==> src/rtl/vga_scan_driver.sv <==
// rtl/vga_scan_driver.sv - VGA timing generator with pipeline-aligned sync and blanked RGB
module vga_scan_driver #(
    parameter int H_ACTIVE     = 640,
    parameter int H_FP         = 16,
    parameter int H_SYNC       = 96,
    parameter int H_BP         = 48,
    parameter int V_ACTIVE     = 480,
    parameter int V_FP         = 10,
    parameter int V_SYNC       = 2,
    parameter int V_BP         = 33,
    parameter int DATA_LATENCY = 3
) (
    input  logic        clk,
    input  logic        rst,
    input  logic [11:0] VGA_data,
    output logic [10:0] VGA_xpos,
    output logic [10:0] VGA_ypos,
    output logic        frame_start,
    output logic        VGA_hs,
    output logic        VGA_vs,
    output logic [3:0]  VGA_r,
    output logic [3:0]  VGA_g,
    output logic [3:0]  VGA_b
);

    localparam int H_TOTAL = H_ACTIVE + H_FP + H_SYNC + H_BP;
    localparam int V_TOTAL = V_ACTIVE + V_FP + V_SYNC + V_BP;

    localparam logic [10:0] H_LAST      = 11'(H_TOTAL - 1);
    localparam logic [10:0] V_LAST      = 11'(V_TOTAL - 1);
    localparam logic [10:0] H_SYNC_END  = 11'(H_SYNC);
    localparam logic [10:0] V_SYNC_END  = 11'(V_SYNC);
    localparam logic [10:0] H_ACT_START = 11'(H_SYNC + H_BP);
    localparam logic [10:0] H_ACT_END   = 11'(H_SYNC + H_BP + H_ACTIVE);
    localparam logic [10:0] V_ACT_START = 11'(V_SYNC + V_BP);
    localparam logic [10:0] V_ACT_END   = 11'(V_SYNC + V_BP + V_ACTIVE);
    localparam logic [10:0] X_OFFSET    = 11'(H_SYNC + H_BP - 1);
    localparam logic [10:0] Y_OFFSET    = 11'(V_SYNC + V_BP - 1);

    logic [10:0] h_cnt_q, h_cnt_d;
    logic [10:0] v_cnt_q, v_cnt_d;
    logic [10:0] xpos_q, xpos_d;
    logic [10:0] ypos_q, ypos_d;
    logic        frame_start_q, frame_start_d;

    // Index 0 sits in the coordinate stage; indices 1..DATA_LATENCY are the alignment stages.
    logic [DATA_LATENCY:0] hs_dly_q, hs_dly_d;
    logic [DATA_LATENCY:0] vs_dly_q, vs_dly_d;
    logic [DATA_LATENCY:0] de_dly_q, de_dly_d;

    logic        hs_out_q, hs_out_d;
    logic        vs_out_q, vs_out_d;
    logic [11:0] rgb_q, rgb_d;

    logic raw_hs, raw_vs, raw_de, h_win, v_win;

    always_comb begin
        h_cnt_d = h_cnt_q + 11'd1;
        v_cnt_d = v_cnt_q;
        if (h_cnt_q == H_LAST) begin
            h_cnt_d = '0;
            v_cnt_d = (v_cnt_q == V_LAST) ? '0 : v_cnt_q + 11'd1;
        end

        raw_hs = (h_cnt_q >= H_SYNC_END);
        raw_vs = (v_cnt_q >= V_SYNC_END);
        h_win  = (h_cnt_q >= H_ACT_START) && (h_cnt_q < H_ACT_END);
        v_win  = (v_cnt_q >= V_ACT_START) && (v_cnt_q < V_ACT_END);
        raw_de = h_win && v_win;

        xpos_d        = raw_de ? (h_cnt_q - X_OFFSET) : '0;
        ypos_d        = raw_de ? (v_cnt_q - Y_OFFSET) : '0;
        frame_start_d = (h_cnt_q == '0) && (v_cnt_q == '0);

        hs_dly_d = {hs_dly_q[DATA_LATENCY-1:0], raw_hs};
        vs_dly_d = {vs_dly_q[DATA_LATENCY-1:0], raw_vs};
        de_dly_d = {de_dly_q[DATA_LATENCY-1:0], raw_de};

        // Generator data lines up with the last alignment stage; blank it outside the window.
        hs_out_d = hs_dly_q[DATA_LATENCY];
        vs_out_d = vs_dly_q[DATA_LATENCY];
        rgb_d    = de_dly_q[DATA_LATENCY] ? VGA_data : '0;
    end

    always_ff @(posedge clk) begin
        if (rst) begin
            h_cnt_q       <= '0;
            v_cnt_q       <= '0;
            xpos_q        <= '0;
            ypos_q        <= '0;
            frame_start_q <= 1'b0;
            hs_dly_q      <= '1;
            vs_dly_q      <= '1;
            de_dly_q      <= '0;
            hs_out_q      <= 1'b1;
            vs_out_q      <= 1'b1;
            rgb_q         <= '0;
        end else begin
            h_cnt_q       <= h_cnt_d;
            v_cnt_q       <= v_cnt_d;
            xpos_q        <= xpos_d;
            ypos_q        <= ypos_d;
            frame_start_q <= frame_start_d;
            hs_dly_q      <= hs_dly_d;
            vs_dly_q      <= vs_dly_d;
            de_dly_q      <= de_dly_d;
            hs_out_q      <= hs_out_d;
            vs_out_q      <= vs_out_d;
            rgb_q         <= rgb_d;
        end
    end

    assign VGA_xpos    = xpos_q;
    assign VGA_ypos    = ypos_q;
    assign frame_start = frame_start_q;
    assign VGA_hs      = hs_out_q;
    assign VGA_vs      = vs_out_q;
    assign VGA_r       = rgb_q[11:8];
    assign VGA_g       = rgb_q[7:4];
    assign VGA_b       = rgb_q[3:0];

endmodule

==> config.mk <==
export PLATFORM = ihp-sg13g2
export DESIGN_NAME = vga_scan_driver
export DESIGN_NICKNAME = d
export VERILOG_FILES = /design/src/rtl/vga_scan_driver.sv
export SDC_FILE = /design/constraint.sdc
export NUM_CORES = 1
export LEC_CHECK = 0
export BUFFER_PORTS_ARGS = -buffer_cell sg13g2_buf_2
export CAP_MARGIN = 20
export CORE_ASPECT_RATIO = 0.75
export CORE_UTILIZATION = 50
export CTS_CLUSTER_DIAMETER = 50
export DETAILED_ROUTE_END_ITERATION = 7
export MAX_ROUTING_LAYER = Metal4
export PLACE_DENSITY = 0.78
export SYNTH_ARGS = -nofsm -noshare
export SYNTH_HDL_FRONTEND = slang
export SYNTH_SLANG_ARGS = --single-unit
==> constraint.sdc <==
create_clock -name clk -period 1.5 [get_ports clk]
set_input_delay 0.225 -clock clk [delete_from_list [all_inputs] [get_ports clk]]
set_output_delay 0.225 -clock clk [all_outputs]
set_load 0.05 [all_outputs]
# Word-level counts from Yosys, hierarchy flattened
# Cells that the tools add are included.
# word_totals
ff_bits,71
latchBits,0
n_memories,0
mem_bits_ro,0
ram_bits,0
# classes
n_bitwise,2
n_mux,1
order_cmp,6
eq_ne,2
multipliers,0
reduce_logical,9
n_addsub,4
shift,0
n_div,0
# ops
cell,n
adder 11 x 1 -> 11 bit (second input constant),2
equality test 11 x 10 -> 1 bit (second input constant),2
zero test 11 bit,2
less-than comparator 11 x 10 -> 1 bit (second input constant),2
>= comparator 11 x 2 -> 1 bit (second input constant),1
>= comparator 11 x 6 -> 1 bit (second input constant),1
>= comparator 11 x 7 -> 1 bit (second input constant),1
>= comparator 11 x 8 -> 1 bit (second input constant),1
2-to-1 mux 11 bit,1
subtractor 11 x 6 -> 11 bit (second input constant),1
subtractor 11 x 8 -> 11 bit (second input constant),1
OR reduction 2 bit,3
logical AND 1 bit,4
inverter 1 bit,2

# Longest topological paths before layout
# Gate-level depths: netlist of the first run.
# logic_depth
word_depth,5
depth_mapped,6
mapped_depth_nobuf,4

# Worst setup path after synthesis of the first run
# Ideal clock, no wire load.
# synth_path
kind,flip-flop to flip-flop
start,reg h_cnt_q[0]
end,reg v_cnt_q[10]
setup_ns,0.122
setup_slack_ns,0.394
t_arrival_ns,0.984
path_stages_with_launch,7
period_less_slack_ns,1.106
path_buffers,2
cell_sequence,dfrbpq_1 > and3_1 > buf_2 > and4_1 > buf_8 > and3_1 > mux2_1
# synth_via
elab_chain_len,1
# synth_rtl
item,line_no,text
from (decl),40,"logic [10:0] h_cnt_q, h_cnt_d;"
from (signal assigned),99,h_cnt_q <= h_cnt_d;
equality test 11 x 10 -> 1 bit,60,if (h_cnt_q == H_LAST) begin
to (signal assigned),100,v_cnt_q <= v_cnt_d;
to (decl),41,"logic [10:0] v_cnt_q, v_cnt_d;"
# No other way between the ends.
# A chain may end at the register's enable or synchronous reset.

# Worst setup path after layout of the first run
# layout_path
start,reg h_cnt_q[0]
end,reg v_cnt_q[5]
# Same word-level chain as after synthesis.

==> run metrics, run 1 <==
type of the worst setup path=reg -> reg; root buf cell=buf_4; Final GP Congestion=approximately 0.53; number of buffers and inverters on the critical path=1; Storage cell area=roughly 3500 µm²; pin slew with the least headroom to its limit=~320 ps; Largest delay share family, worst path=simple AND/OR/NAND/NOR gates; number of different library cells in the post-synthesis netlist=34; number of pins exceeding their max-slew limit in the final report=0; top cell type by total area after synthesis=dfrbpq_1; detailed-route wire length=~9200 µm; maximum count of clock buffers along a single path=2; placed cell areas=between 6000 and 7000 µm²; final worst path period share=between 90% and 100%; sort of element at the start of the critical path=register; Antenna diodes=0; setup slack of the worst register-to-register path=about 130 ps; shortest clock period the worst path allows after layout=about 1400 ps; source of the worst hold timing path=VGA_data[2]; area taken by multi-input logic gates=1840 µm²; Non-Filler Cell Area, Final=approximately 7000 µm²; RSZ-0062 raised after global routing=no; type of element capturing the critical path=register; most congested layer reported by global routing=Metal2; Critical R2R Capture=v_cnt_q[5]; core area=approximately 11,000 µm²; Setup violations, final=0; Metal4 track utilization from global routing=0%; status=finished, violations left; share of final-layout standard cells stronger than drive strength 1=roughly 16%; total number of clock tree sinks=71; cells traversed along the worst timing path=and3_1 -> nand4_1 -> buf_1 -> or3_1 -> a21oi_1; number of cell instances on the worst register-to-register path=5; clock insertion delay at the later pin of the skew report=about 330 ps; total negative setup slack=0 ps; global-route wire length before repair=about 15,000 µm; via count=between 2k and 2.5k; slowest cell on the critical path=nand4_1; number of nets in the finished design=approximately 440; post-layout total power=3.97 mW; largest voltage drop on the vdd net=between 7000 and 8000 µV; area share of the largest cell type after synthesis=between 60% and 70%; CTS tree=built; Metal3 usage=10.4%; initial standard-cell utilization of the core=52.9%; violation count after the first detailed-route iteration=107; pin count of the biggest net entering global routing=17; number of standard cells after synthesis=280; worst reg2reg path startpoint=h_cnt_q[0]; relative max-transition margin=87.1%; hold-critical path depth=2; Die X=approximately 160 µm; average routed wire per standard cell=21.2 µm; total of warnings raised by yosys=1; site row count=23; required time worst endpoint=around 1700 ps; arrival time at the worst endpoint=between 1500 and 2000 ps; leading cell types by total area after synthesis=dfrbpq_1 62%, nor3_1 4.4%, xnor2_1 3.1%; number of clock buffers inserted by TritonCTS=17; inserted tap cell count=0; worst-path fanout max=8; failing checks=fanout limit; max-fanout violation count=1; end point of the most critical hold path=rgb_q[2]; Clock Skews=around 5.5 ps; Static Leak=roughly 270 nW; remaining design rule violation count=0; register bit count reported by yosys=around 70; via count of the first global-routing pass=between 2k and 2.5k; DP Wirelength=6930 µm; die area=approximately 20,000 µm²; clock slew at the register clock pins of the worst setup and hold paths=roughly 30 ps; cell area after technology mapping=around 5600 µm²; grt total ovfl=0; average instance area after synthesis=between 15 and 20 µm²; Die Span Y=127 µm; count of pins on the block boundary=51; max incr delay on CP=around 320 ps; length of the first detailed-routing pass in iterations=4; commonest cells after routing, fill and taps aside=71 x dfrbpq_1, 71 x tiehi, 50 x buf_2; level count of the clock H-tree=4; antenna violations before repair=0; Metal2 routing resource usage after global routing=17.6%; Filler Cells Inserted=505; final antenna-violating net count=0; part of the Yosys area used for sequential elements=62.2%; count of input and output buffers=50; min-delay worst type=in -> reg; relative area change from synthesis to final layout=24.6%; Max Fclk=731 MHz; final hold violation count=0; total routing usage reported by global routing=a little under a tenth; Pwr per Cell Area=between 500 and 600 nW/µm²; max-cap check violation count=0; vias per inst=5.24
## per-layer routing
layer / up-vias / wire [µm]
Metal3: 51 / 3950
Metal5: - / 0
Metal1: 1238 / -
Metal2: 974 / 4990
Metal4: 0 / 219
## synth_stat cells
master,number
or3_1,3
buf_8,3
xor2_1,4
tiehi,1
or4_1,4
o21ai_1,12
and3_1,3
nand2_1,12
and2_1,19
inv_1,9
dfrbpq_1,71
buf_1,7
nor3_1,27
nand3b_1,4
buf_2,5
nand2_2,1
nand4_1,5
nor2b_1,9
nor2_1,13
tielo,1
buf_4,3
nor3_2,1
xnor2_1,12
mux2_1,2
nand3_1,8
a221oi_1,1
nor4_1,4
nand2b_1,2
nor4_2,2
and4_1,4
a22oi_1,1
or2_1,10
a21oi_1,15
a21o_1,2
## cell families after synthesis
family          count (synthesis)  share of synthesized area [%]
flops                          71                           62.2
compound gates                 31                           5.29
buf+inv                        27                           4.64
simple gates                  131                           22.8
other cells                     2                          0.260
mux                             2                          0.649
xor+xnor                       16                           4.15
## worst reg2reg max path, stage by stage (launching register included)
cell and delay [ps]:
dfrbpq_1 260, and3_1 210, nand4_1 320, buf_1 200, or3_1 170, a21oi_1 80
## repair_timing
action | in CTS | in global routing
hold endpoints to repair | 0 | 1
resized for setup | 0 | 0
hold buffers | 0 | 1
setup buffers | 0 | 0
## per-stage QoR
step / util, % / setup WS, ps / std cells / hold slack (ps)
6_report: 66.0 / 133 / 432 / 41.1
5_1_grt: 66.0 / 16.7 / 432 / 3.52
4_1_cts: 65.8 / 165 / 431 / 23.9
3_5_place_dp: 61.6 / 175 / 405 / 251
3_3_place_gp: 61.6 / 250 / 405 / 250
2_1_floorplan: - / 394 / 352 / 246
## power breakdown
part / internal, mW / total [mW] / switching, mW
clock network: 0.820 / 1.33 / 0.507
logic: 0.0254 / 0.0820 / 0.0565
registers: 2.56 / 2.57 / 0.00858
total: 3.40 / 3.97 / 0.572
## state kept, by name, summed over array words and instances, names as in the netlist, 4 cells and up
name,count
rgb_q,12
VGA_xpos,11
vs_dly_q,4
v_cnt_q,11
VGA_ypos,11
h_cnt_q,11
hs_dly_q,4
de_dly_q,4
## layout make-up
class                      count  share of cell area [%]
timing repair buffer          72                    8.93
inverter                       9                   0.703
tie                           74                    7.71
clock buffer                  17                    5.63
clock inverter                 9                   0.703
sequential                    71                    49.9
multi-input combinational    180                    26.4
## how the worst max path moves through the flow
stage | start | to | cells past startpoint | slack (ps)
4_1_cts | h_cnt_q[0] | v_cnt_q[5] | 5 | 160
2_1_floorplan | h_cnt_q[0] | v_cnt_q[10] | 6 | 390
3_5_place_dp | h_cnt_q[0] | v_cnt_q[5] | 5 | 180
5_1_grt | h_cnt_q[0] | v_cnt_q[5] | 5 | 20
3_3_place_gp | h_cnt_q[0] | v_cnt_q[6] | 6 | 250
6_report | h_cnt_q[0] | v_cnt_q[5] | 5 | 130
Note: power is estimated with default switching activity, not from simulation.
==> run 2: changes to the inputs <==
Settings changed: CORE_ASPECT_RATIO 0.75 to unset.
==> run metrics, run 2 (synthesis gave the netlist of run 1 again) <==
cts repair resizes=0 (unchanged); worst setup slack after layout=188 ps (+55.3 ps); net switching share of the total power=14.3% (-0.14 points); utilization after layout=64.7% (-1.3 points); Critical R2R Capture=VGA_ypos[4]; required time worst endpoint=1690 ps (about the same); DP Wirelength=6550 µm (-5.5%); CTS Hold Bufs=0 (unchanged); count of pins on the block boundary=51 (unchanged); maximum count of clock buffers along a single path=2 (unchanged); Clk network pwr share=33.3% (about the same); setup slack of the worst register-to-register path=190 ps (+60 ps); die area=19,800 µm² (-0.39%); Pwr per Cell Area=571 nW/µm² (+0.15%); min-delay worst type=in -> reg; detailed-route wire length=8800 µm (-4.0%); number of pins exceeding their max-slew limit in the final report=0 (unchanged); Antenna diodes=0 (unchanged); antenna violations before repair=0 (unchanged); routed wire length on Metal3=3540 µm (-11%); violation count after the first detailed-route iteration=168 (+57%); Top cell by count, worst path=buf_1; Die X=141 µm (-10%); initial standard-cell utilization of the core=52.1% (-0.84 points); relative area change from synthesis to final layout=24.2%; clock slew at the register clock pins of the worst setup and hold paths=30 ps (about the same); Reg power frac=64.7% (+0.2 points); Non-Filler Cell Area, Final=6940 µm² (-0.34%); worst-path fanout max=8 (unchanged); number of nets in the finished design=437 (-0.46%); vias per inst=5.23 (-0.20%); total routing usage reported by global routing=9.13% (-0.32 points); root buf cell=buf_4; source of the worst hold timing path=VGA_data[1]; type of element capturing the critical path=register; internal cell power=3.40 mW (about the same); share of final-layout standard cells stronger than drive strength 1=16.5% (+0.076 points); Die Span Y=141 µm (+11%); arrival time at the worst endpoint=1500 ps (-70 ps); length of the first detailed-routing pass in iterations=4 (unchanged); max incr delay on CP=260 ps (-60 ps); worst reg2reg path startpoint=h_cnt_q[5]; register with the highest flop count=rgb_q; sort of element at the start of the critical path=register; largest voltage drop on the vdd net=5480 µV (-22%); Metal4 layer wire length in the routed design=278 µm (+27%); final hold violation count=0 (unchanged); inserted tap cell count=0 (unchanged); via count=2,248 (-0.66%); switching power=565 µW (-1.2%); Largest register FFs=12 (unchanged); Max Fclk=762 MHz (+4.2%); count of input and output buffers=50 (unchanged); end point of the most critical hold path=rgb_q[1]; remaining design rule violation count=0 (unchanged); number of cell instances on the worst register-to-register path=6 (+1); slowest cell on the critical path=dfrbpq_1; core area=10,700 µm² (+1.6%); max-cap check violation count=0 (unchanged); average routed wire per standard cell=20.5 µm (-3.6%); Setup violations, final=0 (unchanged); hold-critical path depth=2 (unchanged); Clock Skews=3.90 ps (-1.63 ps); failing checks=fanout limit; post-CTS setup buffer count=0 (unchanged); post-route Metal2 wirelength=4980 µm (-0.18%); pin count of the biggest net entering global routing=17 (unchanged); placed cell areas=6500 µm² (-0.11%); CTS tree=built; shortest clock period the worst path allows after layout=1310 ps (-55.3 ps); relative max-transition margin=86.2% (-0.88 points); via count of the first global-routing pass=2,303 (-2.3%); RSZ-0062 raised after global routing=no; final antenna-violating net count=0 (unchanged); Static Leak=274 nW (+3.1%); grt total ovfl=0 (unchanged); final worst path period share=87.5% (-3.7 points); total number of clock tree sinks=71 (unchanged); type of the worst setup path=reg -> reg; Final GP Congestion=0.539 (+1.0%); cells traversed along the worst timing path=nor3_2 -> a21o_1 -> nand4_1 -> buf_1 -> buf_1 -> nor3_1; level count of the clock H-tree=4 (unchanged); number of clock buffers inserted by TritonCTS=17 (unchanged); logic gate share of total power=2.0% (about the same); commonest cells after routing, fill and taps aside=71 x dfrbpq_1, 71 x tiehi, 50 x buf_2; global-route wire length before repair=14,400 µm (-4.7%); clock insertion delay at the later pin of the skew report=330 ps (about the same); Setup WS pre-CTS=236 ps (+60.9 ps); total negative setup slack=0 ps (unchanged); pin slew with the least headroom to its limit=345 ps (+22.0 ps); site row count=27 (+17%); max-fanout violation count=1 (unchanged); status=finished, violations left
-- run 2: changes by cell type in the layout (fill, tap and decap cells not counted) --
cell | previous run | this run
buf_1 | 21 | 20
dlygate4sd3_1 | 1 | 0
-- run 2: routing by layer --
metal,vias up,share of wire (%),track usage [%]
Metal1,1234,-,-
Metal2,962,57,18.2
Metal3,52,40,9.21
Metal4,0,3.2,0
Metal5,-,0,-
-- run 2: metrics by stage --
step                      total power [mW]  hold WS, ps  instances
after global placement                2.67          250        404
after CTS                             4.00         29.2        430
final                                 3.97         41.6        430
after global routing                  4.10         11.5        430
after floorplan                       2.64          246        352
after detailed placement              2.67          253        404
-- run 2: how the worst max path moves through the flow --
| stage | slack (ps) | end | from |
|---|---|---|---|
| 3_5_place_dp | 240 | v_cnt_q[6] | h_cnt_q[0] |
| 3_3_place_gp | 260 | VGA_xpos[8] | v_cnt_q[0] |
| 6_report | 190 | VGA_ypos[4] | h_cnt_q[5] |
| 5_1_grt | 70 | VGA_ypos[4] | h_cnt_q[5] |
| 2_1_floorplan | 390 | v_cnt_q[10] | h_cnt_q[0] |
| 4_1_cts | 200 | VGA_ypos[4] | h_cnt_q[5] |
-- run 2: critical path, delay by kind of cell (launching register included) --
| family | cells | cell delay (ps) |
|---|---|---|
| buffers and inverters | 2 | 320 |
| AND/OR/NAND/NOR | 3 | 430 |
| flip-flops | 1 | 260 |
| AO/OA/AOI/OAI | 1 | 150 |
-- run 2: area by class of cell --
class | instances | area, µm²
fillers | 528 | 3790
flip-flops and latches | 71 | 3480
multi-input cells | 180 | 1840
repair buffers | 70 | 599
tie cells | 74 | 537
clock buffers | 17 | 392
clock inverters | 9 | 49.0
inverters | 9 | 49.0
-- run 2: power by group through the flow --
| stage | Clock, mW | Combinational (mW) | Sequential, mW |
|---|---|---|---|
| floorplan | 0 | 0.0392 | 2.60 |
| global placement | 0 | 0.0760 | 2.59 |
| detailed placement | 0 | 0.0767 | 2.59 |
| CTS | 1.35 | 0.0774 | 2.56 |
| global route | 1.44 | 0.0905 | 2.56 |
| finish | 1.32 | 0.0800 | 2.57 |
==> run 3: changes to the inputs <==
Settings changed: PLACE_DENSITY 0.78 to 0.81.
Clock period 1.5 ns to 1.07 ns, I/O delays scaled along.
==> run metrics, run 3 (synthesis gave the netlist of run 1 again) <==
Filler Cells Inserted=419 (-21%); level count of the clock H-tree=4 (unchanged); most frequent standard cell in the layout excluding fill and tap cells=tiehi; CTS tree=built; length of the first detailed-routing pass in iterations=4 (unchanged); utilization after layout=72.6% (+7.9 points); Die X=141 µm (unchanged); final hold violation count=0 (unchanged); max-cap check violation count=0 (unchanged); site row count=27 (unchanged); largest voltage drop on the vdd net=8920 µV (+63%); clock insertion delay at the later pin of the skew report=330 ps (about the same); pin slew with the least headroom to its limit=217 ps (-127 ps); most congested layer reported by global routing=Metal2; failing checks=fanout limit; remaining design rule violation count=0 (unchanged); grt total ovfl=0 (unchanged); via count=2,572 (+14%); required time worst endpoint=1260 ps (-430 ps); logic gate share of total power=2.9% (+0.9 points); min-delay worst type=in -> reg; core area=10,700 µm² (unchanged); detailed-route wire length=10,700 µm (+22%); relative max-transition margin=91.3% (+5.1 points); cells traversed along the worst timing path=nor3_2 -> a21o_1 -> nand4_1 -> buf_4 -> buf_8 -> nor3_1; Static Leak=247 nW (-9.8%); Clk network pwr share=34.4% (+1.1 points); Max Fclk=941 MHz (+23%); number of nets in the finished design=484 (+11%); number of pins exceeding their max-slew limit in the final report=0 (unchanged); die area=19,800 µm² (unchanged); final antenna-violating net count=0 (unchanged); net switching share of the total power=15.1% (+0.85 points); sort of element at the start of the critical path=register; Metal4 track utilization from global routing=0.165% (+0.17 points); Metal3 usage=10.6% (+1.3 points); final worst path period share=99.3% (+12 points); post-layout instance count excluding filler cells=483 (+12%); register with the highest flop count=rgb_q; max incr delay on CP=200 ps (-60 ps); post-layout total power=5.73 mW (+45%); antenna violations before repair=0 (unchanged); via count of the first global-routing pass=2,552 (+11%); root buf cell=buf_4; average routed wire per standard cell=22.2 µm (+8.6%); Pwr per Cell Area=736 nW/µm² (+29%); number of clock buffers inserted by TritonCTS=17 (unchanged); Reg power frac=62.7% (-2.0 points); total negative setup slack=0 ps (unchanged); total routing usage reported by global routing=10.3% (+1.2 points); DP Wirelength=7190 µm (+9.7%); pin count of the biggest net entering global routing=17 (unchanged); Metal2 routing resource usage after global routing=20.1% (+1.9 points); violation count after the first detailed-route iteration=222 (+32%); global-route wire length before repair=16,300 µm (+14%); RSZ-0062 raised after global routing=yes; Largest register FFs=12 (unchanged); internal cell power=4.87 mW (+43%); switching power=866 µW (+53%); count of pins on the block boundary=51 (unchanged); Die Span Y=141 µm (unchanged); total number of clock tree sinks=71 (unchanged); type of the worst setup path=reg -> reg; worst-path fanout max=7 (-1); arrival time at the worst endpoint=1260 ps (-240 ps); Clock Skews=5.46 ps (+1.56 ps); commonest cells after routing, fill and taps aside=71 x tiehi, 57 x buf_2, 55 x dfrbpq_1; Setup violations, final=0 (unchanged); status=finished, violations left; count of input and output buffers=50 (unchanged); Final GP Congestion=0.560 (+4.0%); relative area change from synthesis to final layout=39.4%; initial standard-cell utilization of the core=52.1% (unchanged); share of final-layout standard cells stronger than drive strength 1=26.3% (+9.8 points); vias per inst=5.33 (+1.9%); shortest clock period the worst path allows after layout=1060 ps (-249 ps); Antenna diodes=0 (unchanged); post-placement cell count=430 (+6.4%); clock slew at the register clock pins of the worst setup and hold paths=30 ps (about the same); inserted tap cell count=0 (unchanged); max-fanout violation count=1 (unchanged); type of element capturing the critical path=register; maximum count of clock buffers along a single path=2 (unchanged); slowest cell on the critical path=dfrbpq_2; Worst Hold Margin=135 ps (+93.7 ps)
-- run 3: cell count changes in the layout (fill, tap and decap cells not counted), sizes merged --
cell | before | now
buf | 87 | 128
dlygate4sd3 | 0 | 12
-- run 3: power by group through the flow --
stage	Combinational [mW]	Sequential (mW)	Clock, mW
after CTS	0.152	3.59	2.00
after global routing	0.184	3.59	2.15
after global placement	0.121	3.63	0
after floorplan	0.0550	3.65	0
final	0.167	3.59	1.97
after detailed placement	0.123	3.63	0
-- run 3: stage by stage --
| step | setup WS, ps | instance area (µm²) |
|---|---|---|
| 4_1_cts | 0.306 | 7540 |
| 2_1_floorplan | 0.294 | 6120 |
| 3_3_place_gp | 30.2 | 6830 |
| 5_1_grt | -69.6 | 7790 |
| 3_5_place_dp | -11.0 | 6830 |
| 6_report | 7.02 | 7790 |
-- run 3: repair_timing --
action                                  4_1_cts  5_1_grt
endpoints found under the setup margin        7       37
setup buffers                                 2        7
hold buffers                                 12        0
pin swaps                                     2       13
cloned                                        0        0
gates resized for setup                       1       41
endpoints found under the hold margin        12        0
-- run 3: worst max-delay path, delay by kind of cell, from the launching register on --
| kind | cells | cell delay [ps] |
|---|---|---|
| AND/OR/NAND/NOR | 3 | 370 |
| AO/OA/AOI/OAI | 1 | 140 |
| flip-flops | 1 | 200 |
| buffers and inverters | 2 | 220 |
-- run 3: per-layer routing --
layer   wire length (µm)  share of wire (%)
Metal5                 0                  0
Metal4               519                4.8
Metal3              4240                 40
Metal2              5970                 56
-- run 3: final timing paths --
check,cells past startpoint,startpoint,slack (ps),end
max,6,h_cnt_q[4],7,VGA_ypos[6]
min,4,rst,140,frame_start
max reg2reg,6,h_cnt_q[4],7,VGA_ypos[6]
min reg2reg,1,de_dly_q[2],270,de_dly_q[3]
-- run 3: final cells by class --
cell class,instances,area (µm²),share of cell area [%]
clock inverters,9,49.0,0.629
inverters,9,49.0,0.629
tie cells,74,537,6.89
multi-input cells,180,1970,25.3
clock buffers,23,435,5.59
repair buffers,117,1240,16.0
flip-flops and latches,71,3510,45.0
